File: config.mk
export PLATFORM = ihp-sg13g2
export DESIGN_NAME = arduino_cmd_rx_flat
export DESIGN_NICKNAME = d
export VERILOG_FILES = /design/src/rtl/drive_cmd_pkg.sv /design/src/rtl/arduino_cmd_rx_if.sv /design/src/rtl/arduino_cmd_rx_uart_rx_core.sv /design/src/rtl/arduino_cmd_rx.sv /design/src/flat_wrapper.sv
export SDC_FILE = /design/constraint.sdc
export NUM_CORES = 1
export LEC_CHECK = 0
export ABC_CLOCK_PERIOD_IN_PS = 1400
export BUFFER_PORTS_ARGS = -buffer_cell sg13g2_buf_2
export CAP_MARGIN = 20
export CORE_MARGIN = 20
export CORE_UTILIZATION = 54
export CTS_BUF_LIST = sg13g2_buf_16
export DETAILED_ROUTE_END_ITERATION = 8
export GPL_TIMING_DRIVEN = 0
export PLACE_DENSITY = 0.77
export SETUP_SLACK_MARGIN = 0.1
export SLEW_MARGIN = 30
export SYNTH_ARGS = -nofsm -noshare
export SYNTH_HDL_FRONTEND = slang
export SYNTH_HIERARCHICAL = 1
export SYNTH_SLANG_ARGS = --single-unit
File: constraint.sdc
create_clock -name clk -period 1.4 [get_ports clk]
set_clock_uncertainty 0.2 [all_clocks]
set_input_delay 0.07 -clock clk [delete_from_list [all_inputs] [get_ports clk]]
set_output_delay 0.07 -clock clk [all_outputs]
set_load 0.1 [all_outputs]
File: src/rtl/drive_cmd_pkg.sv
// -----------------------------------------------------------------------------
// drive_cmd_pkg
//   Drive-command byte codes understood by the vehicle, plus the legality test
//   used by the Arduino command receiver. Shared with the manual-mode FSM.
//   Contents:
//     CMD_*         8-bit command codes
//     is_legal_cmd  returns 1 when a received byte is one of the codes above
// -----------------------------------------------------------------------------
`timescale 1ns/1ps

package drive_cmd_pkg;

    localparam logic [7:0] CMD_STOP       = 8'h00;
    localparam logic [7:0] CMD_FWD        = 8'h01;
    localparam logic [7:0] CMD_LEFT       = 8'h02;
    localparam logic [7:0] CMD_FWD_LEFT   = 8'h03;
    localparam logic [7:0] CMD_BACK       = 8'h04;
    localparam logic [7:0] CMD_BACK_LEFT  = 8'h06;
    localparam logic [7:0] CMD_RIGHT      = 8'h08;
    localparam logic [7:0] CMD_FWD_RIGHT  = 8'h09;
    localparam logic [7:0] CMD_FWD_ALIAS  = 8'h0A;
    localparam logic [7:0] CMD_BACK_RIGHT = 8'h0C;

    function automatic logic is_legal_cmd(input logic [7:0] cmd);
        case (cmd)
            CMD_STOP, CMD_FWD, CMD_LEFT, CMD_FWD_LEFT, CMD_BACK,
            CMD_BACK_LEFT, CMD_RIGHT, CMD_FWD_RIGHT, CMD_FWD_ALIAS,
            CMD_BACK_RIGHT: return 1'b1;
            default:        return 1'b0;
        endcase
    endfunction

endpackage

File: src/rtl/arduino_cmd_rx_if.sv
// -----------------------------------------------------------------------------
// arduino_cmd_rx_if
//   Signal bundle between the Arduino serial link and the command receiver.
//   rx               UART line from the Arduino (idles high)
//   arduino_command  last accepted command byte
//   cmd_valid        1-cycle pulse on each accepted byte
//   frame_error      1-cycle pulse when a stop bit is sampled low
//   illegal_cmd      1-cycle pulse when a well-framed byte is not a command
//   link_timeout     level, high while the link watchdog has expired
//   Modports: master = link side (drives rx), slave = receiver.
// -----------------------------------------------------------------------------
`timescale 1ns/1ps

interface arduino_cmd_rx_if;

    logic       rx;
    logic [7:0] arduino_command;
    logic       cmd_valid;
    logic       frame_error;
    logic       illegal_cmd;
    logic       link_timeout;

    modport master (
        output rx,
        input  arduino_command, cmd_valid, frame_error, illegal_cmd, link_timeout
    );

    modport slave (
        input  rx,
        output arduino_command, cmd_valid, frame_error, illegal_cmd, link_timeout
    );

endinterface

File: src/rtl/arduino_cmd_rx_uart_rx_core.sv
// -----------------------------------------------------------------------------
// uart_rx_core
//   8N1 UART receiver, LSB first: 2-FF synchroniser followed by the RX FSM.
//   clk        system clock
//   reset      synchronous, active-high
//   rx         asynchronous serial input (idles high)
//   data       received byte, valid while byte_done is high
//   byte_done  combinational 1-cycle strobe: stop bit sampled high
//   frame_err  combinational 1-cycle strobe: stop bit sampled low
// -----------------------------------------------------------------------------
`timescale 1ns/1ps

module uart_rx_core #(
    parameter int CLKS_PER_BIT = 5208
) (
    input  logic       clk,
    input  logic       reset,
    input  logic       rx,
    output logic [7:0] data,
    output logic       byte_done,
    output logic       frame_err
);

    localparam int                CNT_W     = (CLKS_PER_BIT > 1) ? $clog2(CLKS_PER_BIT) : 1;
    localparam logic [CNT_W-1:0] BIT_LAST  = CNT_W'(CLKS_PER_BIT - 1);
    localparam logic [CNT_W-1:0] HALF_LAST = CNT_W'(CLKS_PER_BIT / 2 - 1);

    typedef enum logic [2:0] {
        IDLE,
        START,
        DATA,
        STOP,
        WAIT_HIGH
    } rx_state_e;

    rx_state_e        state_q, state_d;
    logic [CNT_W-1:0] baud_q, baud_d;
    logic [2:0]       bit_q, bit_d;
    logic [7:0]       shift_q, shift_d;

    logic rx_meta, rx_s, rx_s_d;

    // Synchroniser resets to the idle (high) level so that leaving reset never
    // looks like a start edge.
    // NOTE: sequential state uses <= so every flop samples pre-edge values;
    // blocking = here would let later flops see this cycle's new values.
    always_ff @(posedge clk) begin
        if (reset) begin
            rx_meta <= 1'b1;
            rx_s    <= 1'b1;
            rx_s_d  <= 1'b1;
        end else begin
            rx_meta <= rx;
            rx_s    <= rx_meta;
            rx_s_d  <= rx_s;
        end
    end

    always_ff @(posedge clk) begin
        if (reset) begin
            state_q <= IDLE;
            baud_q  <= '0;
            bit_q   <= '0;
            shift_q <= '0;
        end else begin
            state_q <= state_d;
            baud_q  <= baud_d;
            bit_q   <= bit_d;
            shift_q <= shift_d;
        end
    end

    // NOTE: every output of this block gets a default before the case, so no
    // path leaves a variable unassigned and no latch is inferred.
    always_comb begin
        state_d   = state_q;
        baud_d    = baud_q + 1'b1;
        bit_d     = bit_q;
        shift_d   = shift_q;
        byte_done = 1'b0;
        frame_err = 1'b0;

        case (state_q)
            IDLE: begin
                baud_d = '0;
                if (rx_s_d && !rx_s) begin
                    state_d = START;
                end
            end

            // Mid-start-bit check rejects short low glitches on an idle line.
            START: begin
                if (baud_q == HALF_LAST) begin
                    baud_d  = '0;
                    bit_d   = '0;
                    state_d = rx_s ? IDLE : DATA;
                end
            end

            DATA: begin
                if (baud_q == BIT_LAST) begin
                    baud_d  = '0;
                    shift_d = {rx_s, shift_q[7:1]};
                    bit_d   = bit_q + 1'b1;
                    if (bit_q == 3'd7) begin
                        state_d = STOP;
                    end
                end
            end

            STOP: begin
                if (baud_q == BIT_LAST) begin
                    baud_d = '0;
                    if (rx_s) begin
                        byte_done = 1'b1;
                        state_d   = IDLE;
                    end else begin
                        frame_err = 1'b1;
                        state_d   = WAIT_HIGH;
                    end
                end
            end

            // Break or stuck-low line: only a high level re-arms the receiver.
            WAIT_HIGH: begin
                baud_d = '0;
                if (rx_s) begin
                    state_d = IDLE;
                end
            end

            default: begin
                baud_d  = '0;
                state_d = IDLE;
            end
        endcase
    end

    assign data = shift_q;

endmodule

File: src/rtl/arduino_cmd_rx.sv
// -----------------------------------------------------------------------------
// arduino_cmd_rx
//   Receives drive-command bytes from the Arduino over UART, keeps the last
//   legal byte for the manual-mode FSM, and forces STOP if the link goes quiet.
//   clk    system clock
//   reset  synchronous, active-high
//   bus    arduino_cmd_rx_if.slave: rx in; arduino_command, cmd_valid,
//          frame_error, illegal_cmd, link_timeout out
//   Parameters: CLK_FREQ (Hz), BAUD (bit/s), TIMEOUT_MS (watchdog interval).
// -----------------------------------------------------------------------------
`timescale 1ns/1ps

module arduino_cmd_rx
    import drive_cmd_pkg::*;
#(
    parameter int CLK_FREQ   = 50_000_000,
    parameter int BAUD       = 9600,
    parameter int TIMEOUT_MS = 200
) (
    input  logic            clk,
    input  logic            reset,
    arduino_cmd_rx_if.slave bus
);

    localparam int             CLKS_PER_BIT   = CLK_FREQ / BAUD;
    localparam int             TIMEOUT_CYCLES = CLK_FREQ / 1000 * TIMEOUT_MS;
    localparam int             WD_W           = $clog2(TIMEOUT_CYCLES + 1);
    localparam logic [WD_W-1:0] WD_LIMIT      = WD_W'(TIMEOUT_CYCLES);

    logic [7:0]      rx_data;
    logic            byte_done;
    logic            frame_err;
    logic            legal_byte;
    logic            bad_byte;

    logic [7:0]      cmd_q;
    logic            cmd_valid_q;
    logic            frame_error_q;
    logic            illegal_q;
    logic            link_timeout_q;
    logic [WD_W-1:0] wd_q;

    uart_rx_core #(
        .CLKS_PER_BIT (CLKS_PER_BIT)
    ) u_rx (
        .clk       (clk),
        .reset     (reset),
        .rx        (bus.rx),
        .data      (rx_data),
        .byte_done (byte_done),
        .frame_err (frame_err)
    );

    assign legal_byte = byte_done &&  is_legal_cmd(rx_data);
    assign bad_byte   = byte_done && !is_legal_cmd(rx_data);

    // A legal byte takes priority over watchdog expiry on the same edge.
    // Illegal bytes deliberately leave the watchdog running.
    always_ff @(posedge clk) begin
        if (reset) begin
            cmd_q          <= CMD_STOP;
            cmd_valid_q    <= 1'b0;
            frame_error_q  <= 1'b0;
            illegal_q      <= 1'b0;
            link_timeout_q <= 1'b0;
            wd_q           <= '0;
        end else begin
            cmd_valid_q   <= legal_byte;
            illegal_q     <= bad_byte;
            frame_error_q <= frame_err;

            if (legal_byte) begin
                cmd_q          <= rx_data;
                link_timeout_q <= 1'b0;
                wd_q           <= '0;
            end else if (wd_q != WD_LIMIT) begin
                wd_q <= wd_q + 1'b1;
                if (wd_q == WD_LIMIT - 1'b1) begin
                    cmd_q          <= CMD_STOP;
                    link_timeout_q <= 1'b1;
                end
            end
        end
    end

    assign bus.arduino_command = cmd_q;
    assign bus.cmd_valid       = cmd_valid_q;
    assign bus.frame_error     = frame_error_q;
    assign bus.illegal_cmd     = illegal_q;
    assign bus.link_timeout    = link_timeout_q;

endmodule

File: src/flat_wrapper.sv
// flat-port wrapper written by rule: the top's interface ports become plain ports
module arduino_cmd_rx_flat import drive_cmd_pkg::*;
#(
    parameter int CLK_FREQ   = 50_000_000,
    parameter int BAUD       = 9600,
    parameter int TIMEOUT_MS = 200
)
  (clk, reset, bus_rx, bus_arduino_command, bus_cmd_valid, bus_frame_error, bus_illegal_cmd, bus_link_timeout);
  arduino_cmd_rx_if bus_i ();
  input  logic clk;
  input  logic reset;
  input wire logic [$bits(bus_i.rx)-1:0] bus_rx;
  output wire logic [$bits(bus_i.arduino_command)-1:0] bus_arduino_command;
  output wire logic [$bits(bus_i.cmd_valid)-1:0] bus_cmd_valid;
  output wire logic [$bits(bus_i.frame_error)-1:0] bus_frame_error;
  output wire logic [$bits(bus_i.illegal_cmd)-1:0] bus_illegal_cmd;
  output wire logic [$bits(bus_i.link_timeout)-1:0] bus_link_timeout;
  assign bus_i.rx = bus_rx;
  assign bus_arduino_command = bus_i.arduino_command;
  assign bus_cmd_valid = bus_i.cmd_valid;
  assign bus_frame_error = bus_i.frame_error;
  assign bus_illegal_cmd = bus_i.illegal_cmd;
  assign bus_link_timeout = bus_i.link_timeout;
  arduino_cmd_rx #(.CLK_FREQ(CLK_FREQ), .BAUD(BAUD), .TIMEOUT_MS(TIMEOUT_MS)) u_core (.clk(clk), .reset(reset), .bus(bus_i));
endmodule
==> summary.txt, run 1 <==
Run status
  • Status: finished, violations left
  • Failing checks: fanout limit, setup timing

Place
  • DP Cell Count: 446
  • Post-DP HPWL: 6830 um
  • Place WS: -0.433 ns
  • I/O Buffers: 10
  • Placed Area: 6710 um2
  • Gpl congestion: around 0.49

Critical path
  • CP top delay family: simple AND/OR/NAND/NOR gates
  • Critical Path Most Common Cell: nand3_1
  • Crit path capture type: flop
  • CP Buf/Inv Count: 1
  • WP data arrival: roughly 1.5 ns
  • Slowest cell on crit path: dfrbpq_2
  • WP data required: 1.27 ns
  • Critical Path Max Stage Delay: 0.20 ns
  • Setup CP Type: flop to flop
  • Worst Path Max Fanout: 6
  • Cells along the critical path: and4_1, and2_1, nand3_1, or2_1, nor2_2, buf_1, nor2b_2, nand3_1, o21ai_1
  • Worst Setup Start Kind: flop

Power and ir drop
  • Switch Pwr: 765 uW
  • Int Power: 4.24 mW
  • Clk network pwr share: 49.0%
  • Pleak: 212 nW
  • Net Sw Frac: between 15 and 20%
  • Maximum vdd drop: 6940 uV
  • Pwr dens: just under 600 nW/um2
  • Combinational Power Share: roughly 2.7%
  • Pwr Total: 5.01 mW
  • Reg power frac: a little under 50%

CTS
  • Clk sink count: between 60 and 70
  • Clk slew on worst S/H paths: 0.02 ns
  • Clock Path Buffers: 2
  • Root buf cell: buf_16
  • Latest clock arrival within the worst-skew pair: 0.21 ns
  • CTS tree: done
  • Htree depth: 4
  • TritonCTS buffer count: 17

Global routing
  • First-pass GRT wire length: 17600 um
  • Total track usage: 7.23%
  • Initial antenna violation count: 0
  • Vias in the first global route: 2888
  • Largest net degree at the start of global routing: 17
  • Overflow after GRT: 0

Synthesis
  • Distinct cell type count after synthesis: 31
  • Seq/Total Area, Yosys: 50.6%
  • Synthesis Warnings: 5
  • Cells after Synth: around 360
  • Top cell type's share of synthesized area: around half
  • Area leader, netlist: dfrbpq_1
  • Mean Syn Cell Area: about 17 um2
  • Top cells by area, synth: dfrbpq_1 51%, nor2_1 5.0%, a21oi_1 4.4%
  • Post-synthesis cell area: 6000 um2
  • Synth Register Bits: 62

Routing
  • Max layer used: Metal5
  • DR WL Metal4: 775 um
  • DRT Metal2 WL: 6280 um
  • DRC errors left: 0
  • Drt first pass iters: 5
  • WL final: between 10000 and 15000 um
  • Routed Antenna Nets: 0
  • Wire per inst: 22.0 um
  • Routed wl Metal3: 4450 um
  • DRT iter0 DRCs: 260
  • Via/cell ratio: around 5.8
  • Total number of vias: 3042

STA
  • Max-slew violations: 0
  • PnR worst setup slack: -0.200 ns
  • Worst hold slack: 0.0544 ns
  • Max-fanout violation count: 1
  • Final hold vios: 0
  • Max_slew headroom: 88.4%
  • Fmax: approximately 0.62 GHz
  • RSZ-0062 raised after global routing: yes
  • Worst-margin pin slew: 0.290 ns
  • Final Cycle Share: 114%
  • Fin crit period: 1.60 ns
  • Setup TNS Final: -5.56 ns
  • Final Setup Violations: 34

Min path
  • Hold crit path type: input port to flop

Final layout
  • Design area: roughly 8500 um2
  • Ratio of cells with drive above 1 in the final layout: 27.9%
  • Layout Cells excl Fill: 523
  • Area grow syn2layout: 41.5%
  • Final nets: 513
  • Antenna Cells: 0
  • Core Util, Final: 79.1%

Die
  • Die width: 145 um
  • Io pins: 15
  • TAP cells: 0
  • Die span in y: 145 um
  • Die Footprint: 21100 um2
  • Initial Utilization: 55.9%
  • Std-Cell Rows: 27
  • Core area: 10700 um2

Job
  • # Max-Cap Violations: 0
[final timing paths]
kind,start,end,slack (ns),cells after the start
worst max-delay path,u_core/u_rx/baud_q[2]$_SDFF_PP0_,u_core/bus.arduino_command[1]$_SDFFE_PP0P_,-0.20,9
worst min register to register,u_core/u_rx/rx_meta$_SDFF_PP1_,u_core/u_rx/rx_s$_SDFF_PP1_,0.08,1
worst max register to register,u_core/u_rx/baud_q[2]$_SDFF_PP0_,u_core/bus.arduino_command[1]$_SDFFE_PP0P_,-0.20,9
worst min-delay path,reset,u_core/u_rx/data[7]$_SDFFE_PP0P_,0.05,4
[registers in the layout (all words and copies together), names as in the netlist]
| signal | cells |
|---|---|
| u_core/u_rx/state_q | 3 |
| u_core/u_rx/data | 8 |
| u_core/u_rx/baud_q | 13 |
| u_core/u_rx/rx_s | 1 |
| u_core/bus.frame_error | 1 |
| u_core/u_rx/bit_q | 3 |
| u_core/bus.arduino_command | 4 |
| u_core/bus.link_timeout | 1 |
| u_core/bus.illegal_cmd | 1 |
| u_core/u_rx/rx_s_d | 1 |
| u_core/wd_q | 24 |
| u_core/bus.cmd_valid | 1 |
| u_core/u_rx/rx_meta | 1 |
[cell type report]
class / instances / area, um2
Tie cell: 66 / 479
Clock buffer: 17 / 771
Inverter: 6 / 32.7
Buffer: 17 / 200
Timing Repair Buffer: 67 / 791
Fill cell: 398 / 2240
Sequential cell: 62 / 3060
Multi-Input combinational cell: 273 / 3080
Clock inverter: 15 / 81.6
[cells in the mapped netlist (all sizes together)]
cell type   n
nor2b       8
or4         3
nand3b      2
tiehi       2
nor2       41
nor4       13
inv         6
or2        13
nor3        6
and2       10
a221oi      2
a21oi      29
tielo       1
xor2       13
nand4      15
dfrbpq     62
buf        17
and4        5
or3         4
mux2        6
nand2b     14
a21o        7
xnor2      14
and3        3
nand3      20
o21ai      11
nand2      34
[power groups by stage]
stage               sequential, mW  clock, mW  combinational, mW
CTS                           2.42       2.47              0.123
floorplan                     2.43          0             0.0749
finish                        2.42       2.45              0.137
global route                  2.42       2.56              0.148
detailed placement            2.43          0             0.0918
global placement              2.43          0             0.0863
[logic make-up after synthesis]
group	after synthesis	synth area share (%)
other cells	3	0.363
compound gates	49	8.02
xor+xnor	27	6.53
mux	6	1.81
buf+inv	23	3.12
flops	62	50.6
simple gates	191	29.5
[routing by layer]
metal	vias up	track usage, %
Metal3	153	9.97
Metal5	-	0
Metal4	2	0.152
Metal1	1543	-
Metal2	1344	20.1
[timing repair]
item                                    in CTS  in global routing
pin swaps                                   26                 34
resized for setup                           68                 37
endpoints found under the setup margin      51                 55
setup buffers                               32                 12
gates cloned                                 0                  0
hold buffers                                 1                  0
endpoints found under the hold margin        1                  0
[cell usage in the layout (no fill, tap or decap), drive strengths merged, types with 8 or more instances in the layout]
master  count
nand4      15
buf       100
nor2       41
dfrbpq     62
nor4       13
nand2      34
o21ai      11
and2       10
inv        21
tiehi      62
nand3      20
nor2b       8
nand2b     14
or2        13
a21oi      29
xnor2      14
xor2       13
[worst reg2reg max path, stage delays in order, from the launching register on]
cell	delay, ns
dfrbpq_2	0.20
and4_1	0.18
and2_1	0.11
nand3_1	0.12
or2_1	0.16
nor2_2	0.08
buf_1	0.09
nor2b_2	0.16
nand3_1	0.11
o21ai_1	0.07
Note: power is estimated with default switching activity, not from simulation.
==> run 2: changes to the inputs <==
--- a/config.mk
+++ b/config.mk
@@ -14,7 +14,9 @@
 export DETAILED_ROUTE_END_ITERATION = 8
 export GPL_TIMING_DRIVEN = 0
 export PLACE_DENSITY = 0.77
+export RECOVER_POWER = 100
 export SETUP_SLACK_MARGIN = 0.1
+export SKIP_CTS_REPAIR_TIMING = 1
 export SLEW_MARGIN = 30
 export SYNTH_ARGS = -nofsm -noshare
 export SYNTH_HDL_FRONTEND = slang
==> constraint.sdc (replaced) <==
create_clock -name clk -period 1.4 [get_ports clk]
set_clock_uncertainty 0.2 [all_clocks]
set_input_delay 0.14 -clock clk [delete_from_list [all_inputs] [get_ports clk]]
set_output_delay 0.14 -clock clk [all_outputs]
set_load 0.1 [all_outputs]
==> summary.txt, run 2 (synthesis results as in run 1) <==
Place
  • I/O Buffers: 10 (unchanged)
  • Gpl congestion: 0.493 (unchanged)
  • Placed Area: 6710 um2 (unchanged)
  • DP Cell Count: 446 (unchanged)
  • Place WS: -0.433 ns (unchanged)
  • Post-DP HPWL: 6830 um (unchanged)

Global routing
  • Initial antenna violation count: 0 (unchanged)
  • Largest net degree at the start of global routing: 17 (unchanged)
  • Vias in the first global route: 2646 (-8.4%)
  • Total track usage: 6.33% (-0.90 points)
  • First-pass GRT wire length: 15500 um (-12%)
  • Overflow after GRT: 0 (unchanged)

Critical path
  • R2r endpoint: u_core/bus.illegal_cmd$_SDFF_PP0_
  • R2R cell count: 9 (unchanged)
  • Critical Path Max Stage Delay: 0.19 ns (about the same)
  • Worst Path Max Fanout: 5 (-1)
  • WP data arrival: 1.53 ns (+0.06 ns)
  • Worst Setup Start Kind: flop
  • RR Startpoint: u_core/u_rx/baud_q[12]$_SDFF_PP0_
  • Crit path capture type: flop
  • R2R Setup Slk: -0.24 ns (-0.04 ns)
  • WP data required: 1.29 ns (+0.02 ns)
  • Slowest cell on crit path: dfrbpq_2
  • Cells along the critical path: nor2b_2, and4_1, nand3_1, or2_1, nor2_2, buf_2, nor2b_2, buf_2, nor2b_2
  • Critical Path Most Common Cell: nor2b_2
  • Setup CP Type: flop to flop

Routing
  • DRT iter0 DRCs: 160 (-38%)
  • Via/cell ratio: 5.75 (-1.2%)
  • Routed Antenna Nets: 0 (unchanged)
  • DRC errors left: 0 (unchanged)
  • Wire per inst: 20.5 um (-6.7%)
  • Total number of vias: 2936 (-3.5%)
  • Drt first pass iters: 4 (-1)
  • WL final: 10500 um (-8.9%)

STA
  • Worst-margin pin slew: 0.426 ns (+0.137 ns)
  • Final hold vios: 0 (unchanged)
  • Fin crit period: 1.64 ns (+0.0421 ns)
  • Max-slew violations: 0 (unchanged)
  • Final Cycle Share: 117% (+3.0 points)
  • PnR worst setup slack: -0.242 ns (-0.0421 ns)
  • Final Setup Violations: 36 (+5.9%)
  • Fmax: 0.609 GHz (-2.6%)
  • Worst hold slack: 0.0825 ns (+0.0281 ns)
  • Max_slew headroom: 83.0% (-5.4 points)
  • Max-fanout violation count: 1 (unchanged)
  • RSZ-0062 raised after global routing: yes

Min path
  • Hold_sp: u_core/u_rx/rx_meta$_SDFF_PP1_
  • Hold Crit Depth: 1 (-3)
  • Hold crit path type: flop to flop
  • Worst hold endpoint: u_core/u_rx/rx_s$_SDFF_PP1_

Die
  • TAP cells: 0 (unchanged)
  • Io pins: 15 (unchanged)
  • Die width: 145 um (unchanged)
  • Initial Utilization: 55.9% (unchanged)
  • Std-Cell Rows: 27 (unchanged)
  • Die span in y: 145 um (unchanged)
  • Die Footprint: 21100 um2 (unchanged)
  • Core area: 10700 um2 (unchanged)

Power and ir drop
  • Clk network pwr share: 49.2% (+0.2 points)
  • Switch Pwr: 757 uW (-1.1%)
  • Reg power frac: 48.5% (+0.2 points)
  • Pwr Total: 4.99 mW (-0.42%)
  • Combinational Power Share: 2.4% (-0.3 points)
  • Pwr dens: 614 nW/um2 (+4.2%)
  • Int Power: 4.23 mW (-0.29%)
  • Pleak: 223 nW (+5.3%)
  • Net Sw Frac: 15.2% (-0.11 points)
  • Maximum vdd drop: 13100 uV (+89%)

CTS
  • TritonCTS buffer count: 17 (unchanged)
  • CTS tree: done
  • Htree depth: 4 (unchanged)
  • Clock Path Buffers: 2 (unchanged)
  • Latest clock arrival within the worst-skew pair: 0.21 ns (about the same)
  • Clk sink count: 62 (unchanged)
  • Root buf cell: buf_16
  • Clk slew on worst S/H paths: 0.02 ns (about the same)

Final layout
  • Layout Cells excl Fill: 511 (-2.3%)
  • Area grow syn2layout: 35.3%
  • Largest register FFs: 24 (unchanged)
  • Antenna Cells: 0 (unchanged)
  • Ratio of cells with drive above 1 in the final layout: 17.8% (-10 points)
  • Design area: 8120 um2 (-4.4%)
  • Final nets: 501 (-2.3%)
  • Most flop-heavy register: u_core/wd_q
  • Most frequent cells in the layout: 62 x tiehi, 54 x dfrbpq_1, 46 x buf_1
  • Most common cell after layout, fill and taps aside: tiehi

Run status
  • Failing checks: fanout limit, setup timing
  • Status: finished, violations left

Job
  • # Max-Cap Violations: 0 (unchanged)
run 2: cell count changes in the layout (fill, tap and decap cells not counted), sizes merged:
cell	delta
buf	-12
run 2: per-layer routing:
metal	vias up	GRT usage [%]	routed length [um]
Metal2	1317	16.6	5590
Metal4	0	0	625
Metal3	103	9.62	4280
Metal1	1516	-	-
Metal5	-	0	0
run 2: worst max path at each step:
stage                                      start                                          to  cells after the start
6_report       u_core/u_rx/baud_q[12]$_SDFF_PP0_           u_core/bus.illegal_cmd$_SDFF_PP0_                      9
5_1_grt        u_core/u_rx/baud_q[12]$_SDFF_PP0_           u_core/bus.illegal_cmd$_SDFF_PP0_                      9
4_1_cts         u_core/u_rx/baud_q[3]$_SDFF_PP0_                u_core/wd_q[16]$_SDFFE_PP0P_                      9
3_5_place_dp    u_core/u_rx/baud_q[8]$_SDFF_PP0_                u_core/wd_q[16]$_SDFFE_PP0P_                      9
3_3_place_gp    u_core/u_rx/baud_q[3]$_SDFF_PP0_  u_core/bus.arduino_command[3]$_SDFFE_PP0P_                      8
2_1_floorplan   u_core/u_rx/baud_q[2]$_SDFF_PP0_                 u_core/wd_q[0]$_SDFFE_PP0P_                      8
run 2: power by group through the flow:
stage          Clock, mW  Combinational, mW  Sequential (mW)
4_1_cts             2.47             0.0927             2.42
3_3_place_gp           0             0.0863             2.43
5_1_grt             2.56              0.129             2.42
3_5_place_dp           0             0.0918             2.43
2_1_floorplan          0             0.0749             2.43
6_report            2.45              0.118             2.42
run 2: critical path: cells and delay by family (launching register included):
family	cells	cell delay, ns
buf+inv	2	0.22
flops	1	0.19
simple gates	7	0.91
run 2: final cells by class:
type | count | area (um2)
Inverter | 6 | 32.7
Clock inverter | 15 | 81.6
Sequential cell | 62 | 3050
Fill cell | 445 | 2610
Multi-Input combinational cell | 273 | 2920
Timing Repair Buffer | 55 | 577
Buffer | 17 | 200
Clock buffer | 17 | 771
Tie cell | 66 | 479
run 2: stage by stage:
| stage | util, % | setup TNS (ns) |
|---|---|---|
| after floorplan | - | -1.20 |
| after global placement | 61.7 | -6.99 |
| after detailed placement | 62.6 | -11.73 |
| after CTS | 70.5 | -12.72 |
| after global routing | 75.6 | -8.50 |
| final | 75.6 | -5.76 |
==> run 3: changes to the inputs <==
--- a/config.mk
+++ b/config.mk
@@ -20,5 +20,4 @@
 export SLEW_MARGIN = 30
 export SYNTH_ARGS = -nofsm -noshare
 export SYNTH_HDL_FRONTEND = slang
-export SYNTH_HIERARCHICAL = 1
 export SYNTH_SLANG_ARGS = --single-unit
==> summary.txt, run 3 <==
Run status
  • Status: finished, violations left
  • Failing checks: fanout limit, setup timing

Global routing
  • Vias in the first global route: 2506 (-5.3%)
  • Initial antenna violation count: 0 (unchanged)
  • Overflow after GRT: 0 (unchanged)
  • Total track usage: 6.41% (+0.078 points)
  • First-pass GRT wire length: 14700 um (-5.0%)
  • Largest net degree at the start of global routing: 17 (unchanged)

Synthesis
  • Synth Register Bits: 63 (+1.6%)
  • Top cell types by occurrence after synthesis: 63 x dfrbpq_1, 41 x nand2_1, 39 x nor2_1
  • Post-synthesis cell area: 5810 um2 (-3.1%)
  • Synth Flop Type: dfrbpq_1
  • Top cells by area, synth: dfrbpq_1 53%, xor2_1 5.5%, nand2_1 5.1%
  • Distinct cell type count after synthesis: 34 (+9.7%)
  • Cell with the most instances after synthesis: dfrbpq_1
  • Seq/Total Area, Yosys: 53.1% (+2.5 points)
  • Top cell type's share of synthesized area: 53.1% (+2.5 points)
  • Mean Syn Cell Area: 17.1 um2 (+2.8%)
  • Area leader, netlist: dfrbpq_1
  • Cells after Synth: 340 (-5.8%)
  • Synthesis Warnings: 1 (-4)

Routing
  • DRC errors left: 0 (unchanged)
  • Drt first pass iters: 4 (unchanged)
  • Total number of vias: 2926 (-0.34%)
  • Via/cell ratio: 5.73 (-0.34%)
  • DRT iter0 DRCs: 264 (+65%)
  • WL final: 10900 um (+4.1%)
  • Wire per inst: 21.4 um (+4.1%)
  • Routed Antenna Nets: 0 (unchanged)

STA
  • Worst-margin pin slew: 0.428 ns (+0.00159 ns)
  • Fmax: 0.601 GHz (-1.3%)
  • Max-fanout violation count: 1 (unchanged)
  • Max_slew headroom: 82.9% (about the same)
  • Worst hold slack: 0.0711 ns (-0.0114 ns)
  • Setup TNS Final: -7.72 ns (-1.97 ns)
  • PnR worst setup slack: -0.264 ns (-0.0215 ns)
  • Final Cycle Share: 119% (+1.5 points)
  • Final Setup Violations: 49 (+36%)
  • Fin crit period: 1.66 ns (+0.0215 ns)
  • Final hold vios: 0 (unchanged)
  • Max-slew violations: 0 (unchanged)
  • RSZ-0062 raised after global routing: yes

Die
  • Core area: 10100 um2 (-5.5%)
  • TAP cells: 0 (unchanged)
  • Die Footprint: 20700 um2 (-2.3%)
  • Std-Cell Rows: 26 (-3.7%)
  • Initial Utilization: 57.3% (+1.4 points)
  • Die width: 144 um (-1.1%)
  • Io pins: 15 (unchanged)
  • Die span in y: 144 um (-1.1%)

Power and ir drop
  • Maximum vdd drop: 9920 uV (-24%)
  • Pwr dens: 620 nW/um2 (+0.94%)
  • Pwr Total: 5.03 mW (+0.91%)
  • Pleak: 198 nW (-11%)

Critical path
  • Cells along the critical path: nand3_1, or4_1, buf_1, nor3_2, buf_8, buf_16, nand3b_1, a221oi_1
  • Critical Path Max Stage Delay: 0.27 ns (+0.08 ns)
  • CP top delay family: simple AND/OR/NAND/NOR gates
  • Worst Setup Start Kind: flop
  • WP data required: 1.26 ns (-0.03 ns)
  • WP data arrival: 1.52 ns (about the same)
  • Slowest cell on crit path: or4_1
  • Setup CP Type: flop to flop
  • Crit path capture type: flop
  • Worst Path Max Fanout: 4 (-1)
  • CP Buf/Inv Count: 3 (+1)

CTS
  • CTS tree: done
  • TritonCTS buffer count: 17 (unchanged)
  • Clk slew on worst S/H paths: 0.02 ns (about the same)
  • Root buf cell: buf_16
  • Clk sink count: 63 (+1.6%)
  • Latest clock arrival within the worst-skew pair: 0.22 ns (about the same)
  • Htree depth: 4 (unchanged)
  • Clock Path Buffers: 2 (unchanged)

Final layout
  • Storage element area: 3110 um2 (+2.0%)
  • Most flop-heavy register: u_core.wd_q
  • Design area: 8110 um2 (about the same)
  • Area of the multi-input gates: 2590 um2 (-11%)
  • Largest register FFs: 24 (unchanged)
  • Final nets: 504 (+0.60%)
  • Area grow syn2layout: 39.7%
  • Core Util, Final: 80.0% (+4.4 points)
  • Antenna Cells: 0 (unchanged)
  • Fillers: 358 (-20%)
  • Most frequent cells in the layout: 67 x buf_1, 63 x tiehi, 48 x dfrbpq_1
  • Layout Cells excl Fill: 511 (unchanged)
  • Most common cell after layout, fill and taps aside: buf_1
  • Ratio of cells with drive above 1 in the final layout: 14.1% (-3.7 points)

Place
  • Placed Area: 6460 um2 (-3.8%)
  • Gpl congestion: 0.485 (-1.6%)
  • Post-DP HPWL: 6450 um (-5.6%)
  • DP Cell Count: 423 (-5.2%)
  • Place WS: -0.588 ns (-0.155 ns)
  • I/O Buffers: 10 (unchanged)

Min path
  • Hold crit path type: flop to flop

Job
  • # Max-Cap Violations: 0 (unchanged)
-- run 3: routing by layer --
metal / global-route usage, % / vias to the layer above / wire length [um]
Metal3: 8.88 / 136 / 3930
Metal2: 17.8 / 1310 / 6330
Metal4: 0.0687 / 2 / 639
Metal1: - / 1478 / -
Metal5: 0 / - / 12
-- run 3: path summary, 6_finish.rpt --
path                                       endpoint  slack (ns)                        startpoint  cells past startpoint
setup reg to reg  u_core.u_rx.bit_q[1]$_SDFFE_PP0P_       -0.26  u_core.u_rx.baud_q[0]$_SDFF_PP0_                      8
hold reg to reg         u_core.wd_q[0]$_SDFFE_PP0P_        0.07       u_core.wd_q[0]$_SDFFE_PP0P_                      1
setup / recovery  u_core.u_rx.bit_q[1]$_SDFFE_PP0P_       -0.26  u_core.u_rx.baud_q[0]$_SDFF_PP0_                      8
hold / removal          u_core.wd_q[0]$_SDFFE_PP0P_        0.07       u_core.wd_q[0]$_SDFFE_PP0P_                      1
-- run 3: where the power goes --
| group | switching (mW) | internal [mW] |
|---|---|---|
| logic | 0.0856 | 0.0542 |
| clock network | 0.666 | 1.77 |
| registers | 0.00736 | 2.45 |
-- run 3: cell type report --
class | count | share of cell area [%]
Inverter | 11 | 0.738
Sequential cell | 63 | 38.4
Clock buffer | 17 | 9.50
Multi-Input combinational cell | 250 | 31.9
Buffer | 14 | 2.35
Tie cell | 67 | 5.99
Clock inverter | 12 | 0.805
Timing Repair Buffer | 77 | 10.3
-- run 3: kinds of logic after synthesis --
logic type,synth area share [%]
and+or+nand+nor,28.9
DFF,53.1
xor gates and xnor gates,8.99
AOI/OAI and AO/OA,4.87
buffers and inverters,3.53
other,0.250
muxes,0.312
-- run 3: worst register-to-register path: cells and delay by family (launching register included) --
family | cells | stage delay, ns
AO/OA/AOI/OAI | 1 | 0.16
AND/OR/NAND/NOR | 4 | 0.65
buffers and inverters | 3 | 0.30
flip-flops | 1 | 0.20
